<file path="src/rtl/spi_fpga_master_ctrl.sv">
// SPI master for one fixed-length package per request: CS framing, SCLK generation,
// MOSI shifting and MISO capture, with configurable mode, bit order and clock divider.
module spi_fpga_master_ctrl #(
  parameter int CPHA                       = 1,
  parameter int CPOL                       = 1,
  parameter int PACK_LENGTH                = 8,
  parameter int PACK_BIT_SEQUENCE_TRANSMIT = 1,
  parameter int PACK_BIT_SEQUENCE_RECEIVE  = 1,
  parameter int CLK_DIV                    = 2
) (
  input  logic                   IN_CLK,
  input  logic                   IN_RESET,
  input  logic                   IN_START,
  input  logic [PACK_LENGTH-1:0] IN_TRANSMIT_DATA,
  input  logic                   MISO,
  output logic                   SCLK,
  output logic                   MOSI,
  output logic                   CS,
  output logic                   OUT_BUSY,
  output logic                   OUT_DONE,
  output logic [PACK_LENGTH-1:0] OUT_RECEIVE_DATA,
  output logic [1:0]             o_dbg_state
);

  localparam int             EW        = $clog2(2 * PACK_LENGTH) + 1;
  localparam logic [EW-1:0]  LAST_EDGE = EW'(2 * PACK_LENGTH - 1);
  localparam logic [7:0]     DIV_END   = 8'(CLK_DIV - 1);
  localparam logic           P_CPOL    = (CPOL != 0);

  typedef enum logic [1:0] {S_IDLE, S_LEAD, S_SHIFT, S_LAG} state_t;

  function automatic logic [PACK_LENGTH-1:0] bit_rev(input logic [PACK_LENGTH-1:0] d);
    logic [PACK_LENGTH-1:0] r;
    for (int i = 0; i < PACK_LENGTH; i++) r[i] = d[PACK_LENGTH-1-i];
    return r;
  endfunction

  state_t                 r_state, w_state_nxt;
  logic                   r_sclk, r_mosi, r_cs, r_busy, r_done;
  logic                   w_sclk_nxt, w_mosi_nxt, w_cs_nxt, w_busy_nxt, w_done_nxt;
  logic [PACK_LENGTH-1:0] r_tx, r_rx, r_rx_out;
  logic [PACK_LENGTH-1:0] w_tx_nxt, w_rx_nxt, w_rx_out_nxt, w_tx_load, w_rx_final;
  logic [7:0]             r_div, w_div_nxt;
  logic [EW-1:0]          r_edge, w_edge_nxt;
  logic                   w_tick, w_edge_act, w_lead;

  // Handshake: IN_START is accepted only in IDLE outside the OUT_DONE cycle; OUT_BUSY
  // covers the whole package including the OUT_DONE cycle, after which a new start may land.
  assign w_tx_load  = (PACK_BIT_SEQUENCE_TRANSMIT != 0) ? IN_TRANSMIT_DATA : bit_rev(IN_TRANSMIT_DATA);
  assign w_rx_final = (PACK_BIT_SEQUENCE_RECEIVE != 0) ? r_rx : bit_rev(r_rx);
  assign w_tick     = (r_div == DIV_END);

  always_ff @(posedge IN_CLK or negedge IN_RESET) begin
    if (!IN_RESET) begin
      r_state  <= S_IDLE;
      r_sclk   <= P_CPOL;
      r_mosi   <= 1'b0;
      r_cs     <= 1'b1;
      r_busy   <= 1'b0;
      r_done   <= 1'b0;
      r_tx     <= '0;
      r_rx     <= '0;
      r_rx_out <= '0;
      r_div    <= '0;
      r_edge   <= '0;
    end else begin
      r_state  <= w_state_nxt;
      r_sclk   <= w_sclk_nxt;
      r_mosi   <= w_mosi_nxt;
      r_cs     <= w_cs_nxt;
      r_busy   <= w_busy_nxt;
      r_done   <= w_done_nxt;
      r_tx     <= w_tx_nxt;
      r_rx     <= w_rx_nxt;
      r_rx_out <= w_rx_out_nxt;
      r_div    <= w_div_nxt;
      r_edge   <= w_edge_nxt;
    end
  end

  always_comb begin
    w_state_nxt  = r_state;
    w_sclk_nxt   = r_sclk;
    w_mosi_nxt   = r_mosi;
    w_cs_nxt     = r_cs;
    w_busy_nxt   = r_busy;
    w_done_nxt   = 1'b0;
    w_tx_nxt     = r_tx;
    w_rx_nxt     = r_rx;
    w_rx_out_nxt = r_rx_out;
    w_div_nxt    = r_div;
    w_edge_nxt   = r_edge;
    w_edge_act   = 1'b0;
    w_lead       = ~r_edge[0];
    case (r_state)
      S_IDLE: begin
        w_busy_nxt = 1'b0;
        if (IN_START && !r_done) begin
          w_state_nxt = S_LEAD;
          w_cs_nxt    = 1'b0;
          w_busy_nxt  = 1'b1;
          w_div_nxt   = '0;
          w_edge_nxt  = '0;
          w_rx_nxt    = '0;
          if (CPHA == 0) begin
            w_mosi_nxt = w_tx_load[PACK_LENGTH-1];
            w_tx_nxt   = w_tx_load << 1;
          end else begin
            w_mosi_nxt = 1'b0;
            w_tx_nxt   = w_tx_load;
          end
        end
      end
      S_LEAD: begin
        if (w_tick) begin
          w_div_nxt   = '0;
          w_edge_act  = 1'b1;
          w_state_nxt = S_SHIFT;
        end else begin
          w_div_nxt = r_div + 8'd1;
        end
      end
      S_SHIFT: begin
        if (w_tick) begin
          w_div_nxt  = '0;
          w_edge_act = 1'b1;
          if (r_edge == LAST_EDGE) w_state_nxt = S_LAG;
        end else begin
          w_div_nxt = r_div + 8'd1;
        end
      end
      default: begin
        if (w_tick) begin
          w_div_nxt    = '0;
          w_state_nxt  = S_IDLE;
          w_cs_nxt     = 1'b1;
          w_mosi_nxt   = 1'b0;
          w_done_nxt   = 1'b1;
          w_rx_out_nxt = w_rx_final;
        end else begin
          w_div_nxt = r_div + 8'd1;
        end
      end
    endcase
    // Even edge count before the toggle means this is a leading edge.
    if (w_edge_act) begin
      w_sclk_nxt = ~r_sclk;
      w_edge_nxt = r_edge + 1'b1;
      if ((CPHA == 0) == w_lead) begin
        w_rx_nxt = {r_rx[PACK_LENGTH-2:0], MISO};
      end else if (r_edge != LAST_EDGE) begin
        w_mosi_nxt = r_tx[PACK_LENGTH-1];
        w_tx_nxt   = r_tx << 1;
      end
    end
  end

  assign SCLK             = r_sclk;
  assign MOSI             = r_mosi;
  assign CS               = r_cs;
  assign OUT_BUSY         = r_busy;
  assign OUT_DONE         = r_done;
  assign OUT_RECEIVE_DATA = r_rx_out;
  assign o_dbg_state      = r_state;

endmodule

</file>
<file path="config.mk">
export PLATFORM = ihp-sg13g2
export DESIGN_NAME = spi_fpga_master_ctrl
export DESIGN_NICKNAME = d
export VERILOG_FILES = /design/src/rtl/spi_fpga_master_ctrl.sv
export SDC_FILE = /design/constraint.sdc
export NUM_CORES = 1
export LEC_CHECK = 0
export BUFFER_PORTS_ARGS = -buffer_cell sg13g2_buf_2
export CAP_MARGIN = 20
export CORE_UTILIZATION = 35
export DETAILED_ROUTE_END_ITERATION = 12
export PLACE_DENSITY = 0.62
export SLEW_MARGIN = 20
export SYNTH_ARGS = -nofsm -noshare
export SYNTH_HDL_FRONTEND = slang
export SYNTH_SLANG_ARGS = --single-unit
</file>
<file path="constraint.sdc">
create_clock -name IN_CLK -period 1.3 [get_ports IN_CLK]
set_input_delay 0.065 -clock IN_CLK [delete_from_list [all_inputs] [get_ports IN_CLK]]
set_output_delay 0.065 -clock IN_CLK [all_outputs]
set_load 0.005 [all_outputs]
</file>
=== Word level (Yosys, flattened, before mapping) ===
Cells that the tools add are included.

* Bits in writable memories: 0
* Latch bits: 0
* Bits of input ports: 12
* ROM bits: 0
* Output and inout port bits: 15
* Word-level logic and storage cells: 71
* Memories kept: 0
* Flip-flop bits (word level): 44

* Eq/ne operators: 9
* Divide/modulo/power cells: 0
* Mux-type cells: 34
* Reductions and logical operators: 12
* $mul: 0
* Bitwise gates (word level): 3
* Magnitude comparators: 0
* Add/sub/neg operators: 2
* Shift-type cells: 0

{| class="wikitable"
|+ Operators with widths
! operator !! count
|-
| 8-bit 2-to-1 mux || 12
|-
| 5-bit 2-to-1 mux || 3
|-
| 1-bit 2-to-1 mux || 11
|-
| 2-bit 2-to-1 mux || 5
|-
| 8-bit by 1-bit adder with 8-bit output, second input constant || 1
|-
| 8-bit by 1-bit == test with 1-bit output, second input constant || 1
|-
| 2-bit inequality test, second input constant || 4
|-
| 2-bit case mux with 3 select lines || 1
|-
| 2-bit nonzero test || 3
|-
| 5-bit by 1-bit adder with 5-bit output, second input constant || 1
|-
| 5-bit by 4-bit == test with 1-bit output, second input constant || 1
|-
| 5-bit by 4-bit inequality test with 1-bit output, second input constant || 1
|-
| 5-bit AND reduction || 1
|-
| 1-bit case mux with 2 select lines || 2
|-
| 2-bit AND reduction || 2
|-
| 1-bit NOT || 3
|-
| 3-bit AND reduction || 1
|-
| 3-bit OR reduction || 1
|-
| 2-bit by 1-bit == test with 1-bit output, second input constant || 1
|-
| 2-bit == test, second input constant || 1
|-
| 2-bit logical NOT || 1
|-
| 2-bit OR reduction || 1
|-
| 1-bit logical AND || 1
|-
| 1-bit logical NOT || 1
|}

=== Depth between registers and ports, before layout ===
Gate-level depths: netlist (run 1).

* Depth after elaboration: 7
* Mapped depth: 6
* Mapped depth without buffers: 4

=== Least setup slack after synthesis (run 1) ===
OpenSTA, ideal clock, no wires.

* Path type: flip-flop to flip-flop
* Start: reg r_div[0]
* End: reg r_tx[1]
* Stages on the path, launching flop included: 5
* Slack: 0.114 ns
* Period minus slack after synthesis: 1.186 ns
* Arrival time: 1.056 ns
* Cell sequence: dfrbpq_1 nor2b_1 nand4_1 o21ai_1 o21ai_1

* Longest elaborated chain between the ends: 4

{| class="wikitable"
|+ Ends and longest elaborated chain
! item !! RTL line !! RTL
|-
| start: declaration || 43 || <nowiki>logic [7:0] r_div, w_div_nxt;</nowiki>
|-
| start signal: assignment || 76 || <nowiki>r_div <= w_div_nxt;</nowiki>
|-
| 8-bit by 1-bit == test with 1-bit output || 51 || <nowiki>assign w_tick = (r_div == DIV_END);</nowiki>
|-
| 1-bit 2-to-1 mux || 115, 124 ||
|-
| 1-bit 2-to-1 mux || n/a ||
|-
| 8-bit 2-to-1 mux || 146 || <nowiki>if (w_edge_act) begin</nowiki>
|-
| end signal: assignment || 73 || <nowiki>r_tx <= w_tx_nxt;</nowiki>
|-
| end: declaration || 41 || <nowiki>logic [PACK_LENGTH-1:0] r_tx, r_rx, r_rx_out;</nowiki>
|}

Every way passes these cells.
A chain may end at the register's enable or synchronous reset.

=== Final worst setup path (run 1) ===
* Start: reg r_div[4]
* End: reg r_tx[3]

Same word-level chain as after synthesis.

==> reports/qor.yml, run 1 <==
setup_path:
  crit_required_ns: 1.40
  path_max_fanout: 8
  arrival_ns: 1.30
  crit_path_end_kind: "register"
  worstSetupStartpoint: "r_div[4]"
  r2r_start: "r_div[4]"
  crit_type: "register to register"
  crit_path_start_kind: "register"
global_route:
  grt_usage_pct: 4.64
  antenna_found_initial: 0
  grt_pass1_wl_um: 9700
  overflow: 0
  grt_max_degree: 9
  grt_pass1_vias: 1562
clocking:
  h-tree-depth: 3
  cts_tree: "built"
  cts.sinks: 44
  cts_root_buf: "buf_4"
  cts_buffers: 9
  clock_latency_ns: 0.23
  clkSlewWorstSetupHoldPaths_ns: 0.05
  cts_buffer_depth: 2
layout:
  diodes: 0
  fill_cells: 620
  instances_no_fill: 255
  final_util_pct: 42.0
  final_net_count: 265
  area_growth_pct: 14.9
  final_common_cell: "dfrbpq_1"
  final_layout_size_suffix_gt1_share_pct: 15.7
  final_cell_mix: "dfrbpq_1, buf_2, o21ai_1, buf_1"
power_and_ir_drop:
  internal_power_uw: 3130
  power.density_nw_per_um2: 1000
  switching_share_pct: 25.3
  pwr-share-seq_pct: 60.5
  cellLeakagePower_uw: 0.377
  ir_drop_v: 0.00566
  combPwrFrac_pct: 25.9
  clkPwrFrac_pct: 13.6
  p_switching_uw: 1060
synthesis:
  ys_types: 23
  synth_nets: 211
  synth.top_cell.area_share_pct: 59.2
  yosysSeqAreaShare_pct: 59.2
  ys_warn_count: 1
  ys_top_cells_by_area: "dfrbpq_1, mux2_1, o21ai_1, nand2_1, nand3_1"
  yosys.area.top_type: "dfrbpq_1"
  syn_inst: 199
  synth.ff_latch_count: 44
  syn_area_um2: 3640
  avgSynthCellArea_um2: 18.3
floorplanning:
  core-area_um2: 9950
  start_util_pct: 36.6
  rows: 26
  die_width_um: 137
  io-pin-count: 27
  die_h_um: 137
  taps: 0
  dieArea_um2: 18800
routing:
  drc: 0
  metal3_wirelength_um: 2500
  drt_iter0_drc: 71
  drt_wl_total_um: 6070
  wl_per_cell_um: 23.8
  vias: 1540
  viasPerCell: 6.04
  ant_nets: 0
  drt_pass1_iterations: 4
  dr_wl_metal4_um: 98
  wl_metal2_um: 3470
timing:
  timing.hold.ws_ns: 0.0318
  tightest_slew_ns: 0.235
  drv_fanout: 0
  finalSetupViolations: 0
  fin_worst_skew_ns: 0.00611
  tns_ns: 0
  max_freq_mhz: 837
  final-hold-violation-count: 0
  drv_slew: 0
  min_period_over_period_pct: 91.9
  rsz0062_at_grt: "no"
  period_needed_ns: 1.19
  maxSlewHeadroom_pct: 90.6
status:
  status: "finished clean"
job:
  drv_cap: 0
hold_path:
  hold_path.class: "input pin to async pin"
placement:
  gp_congestion: 0.464
  dp.cells: 238
  dp_hpwl_um: 4450
  io_buffers: 26
## critical path, stage by stage (launching register included)
cell	delay [ns]
dfrbpq_1	0.23
nor4_2	0.25
and4_1	0.23
buf_1	0.20
a22oi_1	0.10
o21ai_1	0.06
## kinds of logic after synthesis
family,count (synthesis),share of synthesized area (%)
flops,44,59.2
mux,13,6.48
xor+xnor,4,1.59
buf+inv,24,4.09
simple gates,72,17.1
compound gates,42,11.5
## repair_timing
action                     4_1_cts  5_1_grt
setup buffers                    0        2
hold buffers                     1        1
hold endpoints to repair         1        1
setup endpoints to repair        0        6
gates resized for setup          0        1
## synth_stat cells, drive strengths merged
| cell | n |
|---|---|
| dfrbpq | 44 |
| o21ai | 21 |
| nand2 | 18 |
| nor2 | 16 |
| inv | 14 |
| nand3 | 14 |
| mux2 | 13 |
| buf | 10 |
| a21o | 7 |
| a21oi | 7 |
| a22oi | 7 |
| nand4 | 5 |
| nand2b | 4 |
| or2 | 4 |
| and2 | 3 |
| nor2b | 3 |
| xnor2 | 3 |
| nor4 | 2 |
| and3 | 1 |
| and4 | 1 |
| nor3 | 1 |
| xor2 | 1 |
## layout make-up
type | instances | area [µm²] | area share, %
Clock buffer | 9 | 131 | 3.12
Clock inverter | 4 | 21.8 | 0.520
Inverter | 14 | 76.2 | 1.82
Multi-Input combinational cell | 131 | 1340 | 32.0
Sequential cell | 44 | 2160 | 51.5
Timing Repair Buffer | 53 | 463 | 11.1
## layer usage
metal / part of all wire, % / global-route usage (%)
Metal2: 57 / 12.4
Metal3: 41 / 6.84
Metal4: 1.6 / 0
Metal5: 0 / 0
## through the flow
stage	setup slack (ns)	instance area (µm²)	total power, µW
3_3_place_gp	0.112	3980	3620
2_1_floorplan	0.114	3640	3230
5_1_grt	0.0117	4180	4440
6_report	0.105	4180	4190
4_1_cts	0.0669	4150	4220
3_5_place_dp	0.0895	3980	3650
## flip-flops by register name, summed over array words and instances, names as in the netlist
name and count:
SCLK 1, CS 1, r_edge 5, OUT_RECEIVE_DATA 8
r_tx 8, o_dbg_state 2, MOSI 1, r_div 8
OUT_DONE 1, r_rx 8, OUT_BUSY 1
## final timing paths
kind / end / slack [ns] / cells after the start
setup / recovery: r_tx[3] / 0.11 / 5
hold reg to reg: r_rx[7] / 0.31 / 2
min in group IN_CLK: r_tx[6] / 0.04 / 3
setup reg to reg: r_tx[3] / 0.11 / 5
max in group asynchronous: r_tx[3] / 0.85 / 3
hold / removal: r_div[5] / 0.03 / 1
## power groups by stage
stage,clock network [µW],logic [µW],registers [µW]
after floorplan,0,703,2530
after global placement,0,1060,2560
after detailed placement,0,1090,2570
after CTS,591,1090,2540
after global routing,640,1220,2570
final,569,1090,2540
(Power assumes the default switching activity.)
==> run 2, diff against run 1 <==
--- a/config.mk
+++ b/config.mk
@@ -5,10 +5,11 @@
 export SDC_FILE = /design/constraint.sdc
 export NUM_CORES = 1
 export LEC_CHECK = 0
-export BUFFER_PORTS_ARGS = -buffer_cell sg13g2_buf_2
+export BUFFER_PORTS_ARGS = -buffer_cell sg13g2_buf_4
 export CAP_MARGIN = 20
 export CORE_UTILIZATION = 35
 export DETAILED_ROUTE_END_ITERATION = 12
+export MAX_ROUTING_LAYER = Metal4
 export PLACE_DENSITY = 0.62
 export SLEW_MARGIN = 20
 export SYNTH_ARGS = -nofsm -noshare
==> run 2 against run 1 <==
  * Combinational power up 6%
  * First-iteration DRC count fell by 7.0%
  * Cell count shrank 0.39%
  * Worst setup slack improved by 0.061 ns
  * Maximum frequency increased by 5.3%
  * Highest routed layer unchanged
  * Routed wire length fell by 3.2%
  * Sequential share of layout area is 1.5 points lower
  * Via count down 4.1%
  * Design area up 3.0%
  * Largest power group unchanged
  * Utilization rose by 1.3 points
==> reports/qor.yml, run 2 (same netlist as run 1, synthesis figures left out) <==
timing:
  max_freq_mhz: 882
  rsz0062_at_grt: "no"
  final-hold-violation-count: 0
  finalSetupViolations: 0
  period_needed_ns: 1.13
  drv_slew: 0
  drv_fanout: 0
  fin_worst_skew_ns: 0.00948
  maxSlewHeadroom_pct: 90.7
  min_period_over_period_pct: 87.3
  tns_ns: 0
  tightest_slew_ns: 0.233
routing:
  wl_per_cell_um: 23.1
  vias: 1477
  ant_nets: 0
  drt_iter0_drc: 66
  drt_wl_total_um: 5870
  drc: 0
  viasPerCell: 5.81
  drt_pass1_iterations: 4
global_route:
  antenna_found_initial: 0
  grt_pass1_wl_um: 9580
  grt_max_degree: 9
  overflow: 0
  grt_usage_pct: 6.36
  grt_pass1_vias: 1617
status:
  status: "finished clean"
hold_path:
  hold_path.class: "input pin to register"
  min_from: "IN_TRANSMIT_DATA[5]"
power_and_ir_drop:
  switching_share_pct: 24.8
  p_switching_uw: 1060
  ir_drop_v: 0.00740
  clkPwrFrac_pct: 13.4
  power.density_nw_per_um2: 988
  pwr-share-seq_pct: 59.5
  cellLeakagePower_uw: 0.372
  combPwrFrac_pct: 27.1
  internal_power_uw: 3200
layout:
  final_cell_mix: "dfrbpq_1, buf_4, o21ai_1, buf_1"
  final_layout_size_suffix_gt1_share_pct: 15.4
  finalInstanceArea_um2: 4310
  fill_cells: 610
  seq_area_um2: 2160
  diodes: 0
  area_growth_pct: 18.4
  multi_input_area_um2: 1340
  final_net_count: 264
  final_common_cell: "dfrbpq_1"
clocking:
  ctsResizeCount: 0
  cts_tree: "built"
  cts_buffers: 9
  cts_root_buf: "buf_4"
  cts.sinks: 44
  h-tree-depth: 3
  cts_buffer_depth: 2
  clock_latency_ns: 0.23
  clkSlewWorstSetupHoldPaths_ns: 0.04
floorplanning:
  rows: 26
  dieArea_um2: 18800
  start_util_pct: 36.6
  core-area_um2: 9950
  die_width_um: 137
  taps: 0
  die_h_um: 137
  io-pin-count: 27
placement:
  place_area_um2: 4120
  gp_congestion: 0.569
  dp_hpwl_um: 4360
  io_buffers: 26
setup_path:
  path_max_fanout: 8
  crit_path_end_kind: "register"
  crit_type: "register to register"
  crit_required_ns: 1.40
  crit_path_start_kind: "register"
  worstSetupStartpoint: "r_div[6]"
  arrival_ns: 1.23
  r2r_start: "r_div[6]"
job:
  drv_cap: 0
## run 2: repair_timing
action,4_1_cts,5_1_grt
hold endpoints to repair,2,0
endpoints found under the setup margin,0,8
setup buffers,0,1
hold buffers,2,0
## run 2: path summary, 6_finish.rpt
path	slack (ns)	endpoint	depth (start not counted)
min	0.04	r_tx[5]	3
min reg2reg	0.30	r_rx[7]	2
max	0.17	r_rx[1]	5
min in group asynchronous	0.05	r_div[5]	1
max in group asynchronous	0.86	r_rx[5]	3
max reg2reg	0.17	r_rx[1]	5
## run 2: stage by stage
stage	utilization (%)	hold slack, ns	worst slack [ns]	total power, µW	instances
3_5_place_dp	41.4	0.249	0.129	3720	238
6_report	43.3	0.0446	0.166	4260	254
2_1_floorplan	-	0.162	0.114	3230	199
3_3_place_gp	41.4	0.239	0.167	3700	238
5_1_grt	43.3	0.0208	0.0203	4520	254
4_1_cts	43.2	0.0297	0.114	4300	253
## run 2: layout make-up
cell class	instances	share of cell area, %
Clock buffer	9	3.03
Clock inverter	4	0.505
Inverter	14	1.77
Multi-Input combinational cell	131	31.0
Sequential cell	44	50.0
Timing Repair Buffer	52	13.7
## run 2: power groups by stage
| stage | Combinational (µW) | Clock, µW | Sequential, µW |
|---|---|---|---|
| 2_1_floorplan | 703 | 0 | 2530 |
| 3_3_place_gp | 1140 | 0 | 2560 |
| 3_5_place_dp | 1150 | 0 | 2560 |
| 4_1_cts | 1160 | 599 | 2540 |
| 5_1_grt | 1300 | 645 | 2580 |
| 6_report | 1150 | 570 | 2540 |
## run 2: critical path: stages, from the launching register on
cell and delay [ns]:
dfrbpq_1 0.21, nor4_2 0.22, and4_1 0.22, buf_1 0.18, nand3_1 0.12, o21ai_1 0.06
## run 2: routing by layer
layer,global-route usage [%],wire [µm]
Metal5,-,0
Metal4,0.171,93
Metal3,6.71,2420
Metal2,12.1,3360
==> run 3, diff against run 2 <==
==> constraint.sdc (replaced) <==
create_clock -name IN_CLK -period 1.4 [get_ports IN_CLK]
set_input_delay 0.07 -clock IN_CLK [delete_from_list [all_inputs] [get_ports IN_CLK]]
set_output_delay 0.07 -clock IN_CLK [all_outputs]
set_load 0.005 [all_outputs]
==> run 3 against run 2 <==
  * Via count rose by 0.74%
  * Design area shrank 0.55%
  * Clock skew decreased by 0.0032 ns
  * Die area unchanged
  * Worst setup slack improved by 0.029 ns
  * Sequential power shrank 7%
  * Largest cell class unchanged
  * Routed wire length fell by 0.83%
  * Global-route usage hardly changed
  * Critical path depth unchanged
  * Maximum frequency decreased by 5.9%
==> reports/qor.yml, run 3 (same netlist as run 1, synthesis figures left out) <==
floorplanning:
  taps: 0
  io-pin-count: 27
  die_width_um: 137
  rows: 26
  start_util_pct: 36.6
  core-area_um2: 9950
  die_h_um: 137
  dieArea_um2: 18800
placement:
  io_buffers: 26
  dp_hpwl_um: 4390
  dp_slack_ns: 0.221
  gp_congestion: 0.569
power_and_ir_drop:
  combPwrFrac_pct: 26.3
  clkPwrFrac_pct: 13.2
  p_switching_uw: 964
  pwr-share-seq_pct: 60.5
  ir_drop_v: 0.00943
  power.density_nw_per_um2: 915
  internal_power_uw: 2960
  cellLeakagePower_uw: 0.374
  switching_share_pct: 24.6
layout:
  final_common_cell: "dfrbpq_1"
  area_growth_pct: 17.7
  diodes: 0
  final_util_pct: 43.1
  final_net_count: 261
  final_cell_mix: "dfrbpq_1, buf_4, o21ai_1"
  final_layout_size_suffix_gt1_share_pct: 15.1
timing:
  period_needed_ns: 1.21
  maxSlewHeadroom_pct: 89.0
  tightest_slew_ns: 0.276
  max_freq_mhz: 830
  rsz0062_at_grt: "no"
  min_period_over_period_pct: 86.1
  final-hold-violation-count: 0
  drv_fanout: 0
  drv_slew: 0
  tns_ns: 0
  setup_ws_ns: 0.195
  fin_worst_skew_ns: 0.00627
  finalSetupViolations: 0
routing:
  drt_iter0_drc: 91
  drc: 0
  drt_wl_total_um: 5830
  dr_wl_metal4_um: 118
  drt_pass1_iterations: 4
  wl_per_cell_um: 23.2
  metal3_wirelength_um: 2580
  ant_nets: 0
  viasPerCell: 5.93
  wl_metal2_um: 3130
  vias: 1488
global_route:
  use_metal4_pct: 0
  grt_pass1_vias: 1555
  antenna_found_initial: 0
  busiest_layer: "Metal2"
  metal2_usage_pct: 11.8
  gr-usage-metal3_pct: 7.04
  grt_usage_pct: 6.34
  grt_pass1_wl_um: 9420
  overflow: 0
  grt_max_degree: 9
clocking:
  cts_tree: "built"
  clock_latency_ns: 0.23
  cts.sinks: 44
  h-tree-depth: 3
  cts_setup_buffers: 0
  clkSlewWorstSetupHoldPaths_ns: 0.05
  cts_buffers: 9
  cts_root_buf: "buf_4"
  cts_buffer_depth: 2
setup_path:
  crit_path_start_kind: "register"
  arrival_ns: 1.31
  crit_path_cell_trace: "nor4_2 -> nand4_1 -> o21ai_1 -> buf_1 -> o21ai_1"
  reg2regPathDepth: 5
  r2r_end: "r_tx[3]"
  cpMaxStageDelayCell: "nor4_2"
  cp_slowest_stage_delay_ns: 0.23
  r2r_setup_slack_ns: 0.19
  path_max_fanout: 7
  r2r_start: "r_div[4]"
  crit_type: "register to register"
  cp_num_buf_inv: 1
  cpMostUsedCell: "o21ai_1"
  crit_path_end_kind: "register"
  cp_top_family: "simple AND/OR/NAND/NOR gates"
  crit_required_ns: 1.51
status:
  status: "finished clean"
job:
  drv_cap: 0
hold_path:
  hold_path.class: "input pin to async pin"
-- run 3: cell count changes in the layout (fill, tap and decap cells not counted), sizes merged --
cell | previous run | this run
buf | 59 | 56
-- run 3: cell type report --
type,count,area (µm²)
fillers,610,5670
flip-flops and latches,44,2160
multi-input cells,131,1340
repair buffers,49,566
clock buffers,9,131
inverters,14,76.2
clock inverters,4,21.8
-- run 3: through the flow --
stage / cells / total power (µW) / hold WS, ns / instance area, µm²
after floorplan: 199 / 3000 / 0.167 / 3640
after global placement: 236 / 3420 / 0.249 / 4100
final: 251 / 3920 / 0.0415 / 4290
after CTS: 251 / 3970 / 0.0275 / 4290
after global routing: 251 / 4160 / 0.0143 / 4290
after detailed placement: 236 / 3440 / 0.246 / 4100
-- run 3: repair_timing --
action / 4_1_cts / 5_1_grt
setup endpoints to repair: 0 / 0
resized for setup: 0 / 0
hold buffers: 2 / 0
endpoints found under the hold margin: 2 / 0
-- run 3: worst max-delay path by stage --
stage,cells past startpoint,start,slack (ns),endpoint
finish,5,r_div[4],0.19,r_tx[3]
global route,5,r_div[4],0.08,r_tx[3]
CTS,5,r_div[0],0.20,OUT_RECEIVE_DATA[1]
detailed placement,5,r_div[4],0.22,r_tx[3]
global placement,5,r_div[0],0.24,OUT_RECEIVE_DATA[6]
floorplan,4,r_div[0],0.21,r_tx[1]
-- run 3: layer usage --
metal,vias up,part of all wire [%]
Metal2,645,54
Metal5,-,0
Metal3,15,44
Metal1,828,-
Metal4,0,2.0
-- run 3: power by group through the flow --
stage / logic [µW] / clock network [µW] / registers (µW)
global route: 1150 / 599 / 2410
floorplan: 653 / 0 / 2350
CTS: 1050 / 546 / 2380
finish: 1030 / 519 / 2370
detailed placement: 1040 / 0 / 2400
global placement: 1030 / 0 / 2390
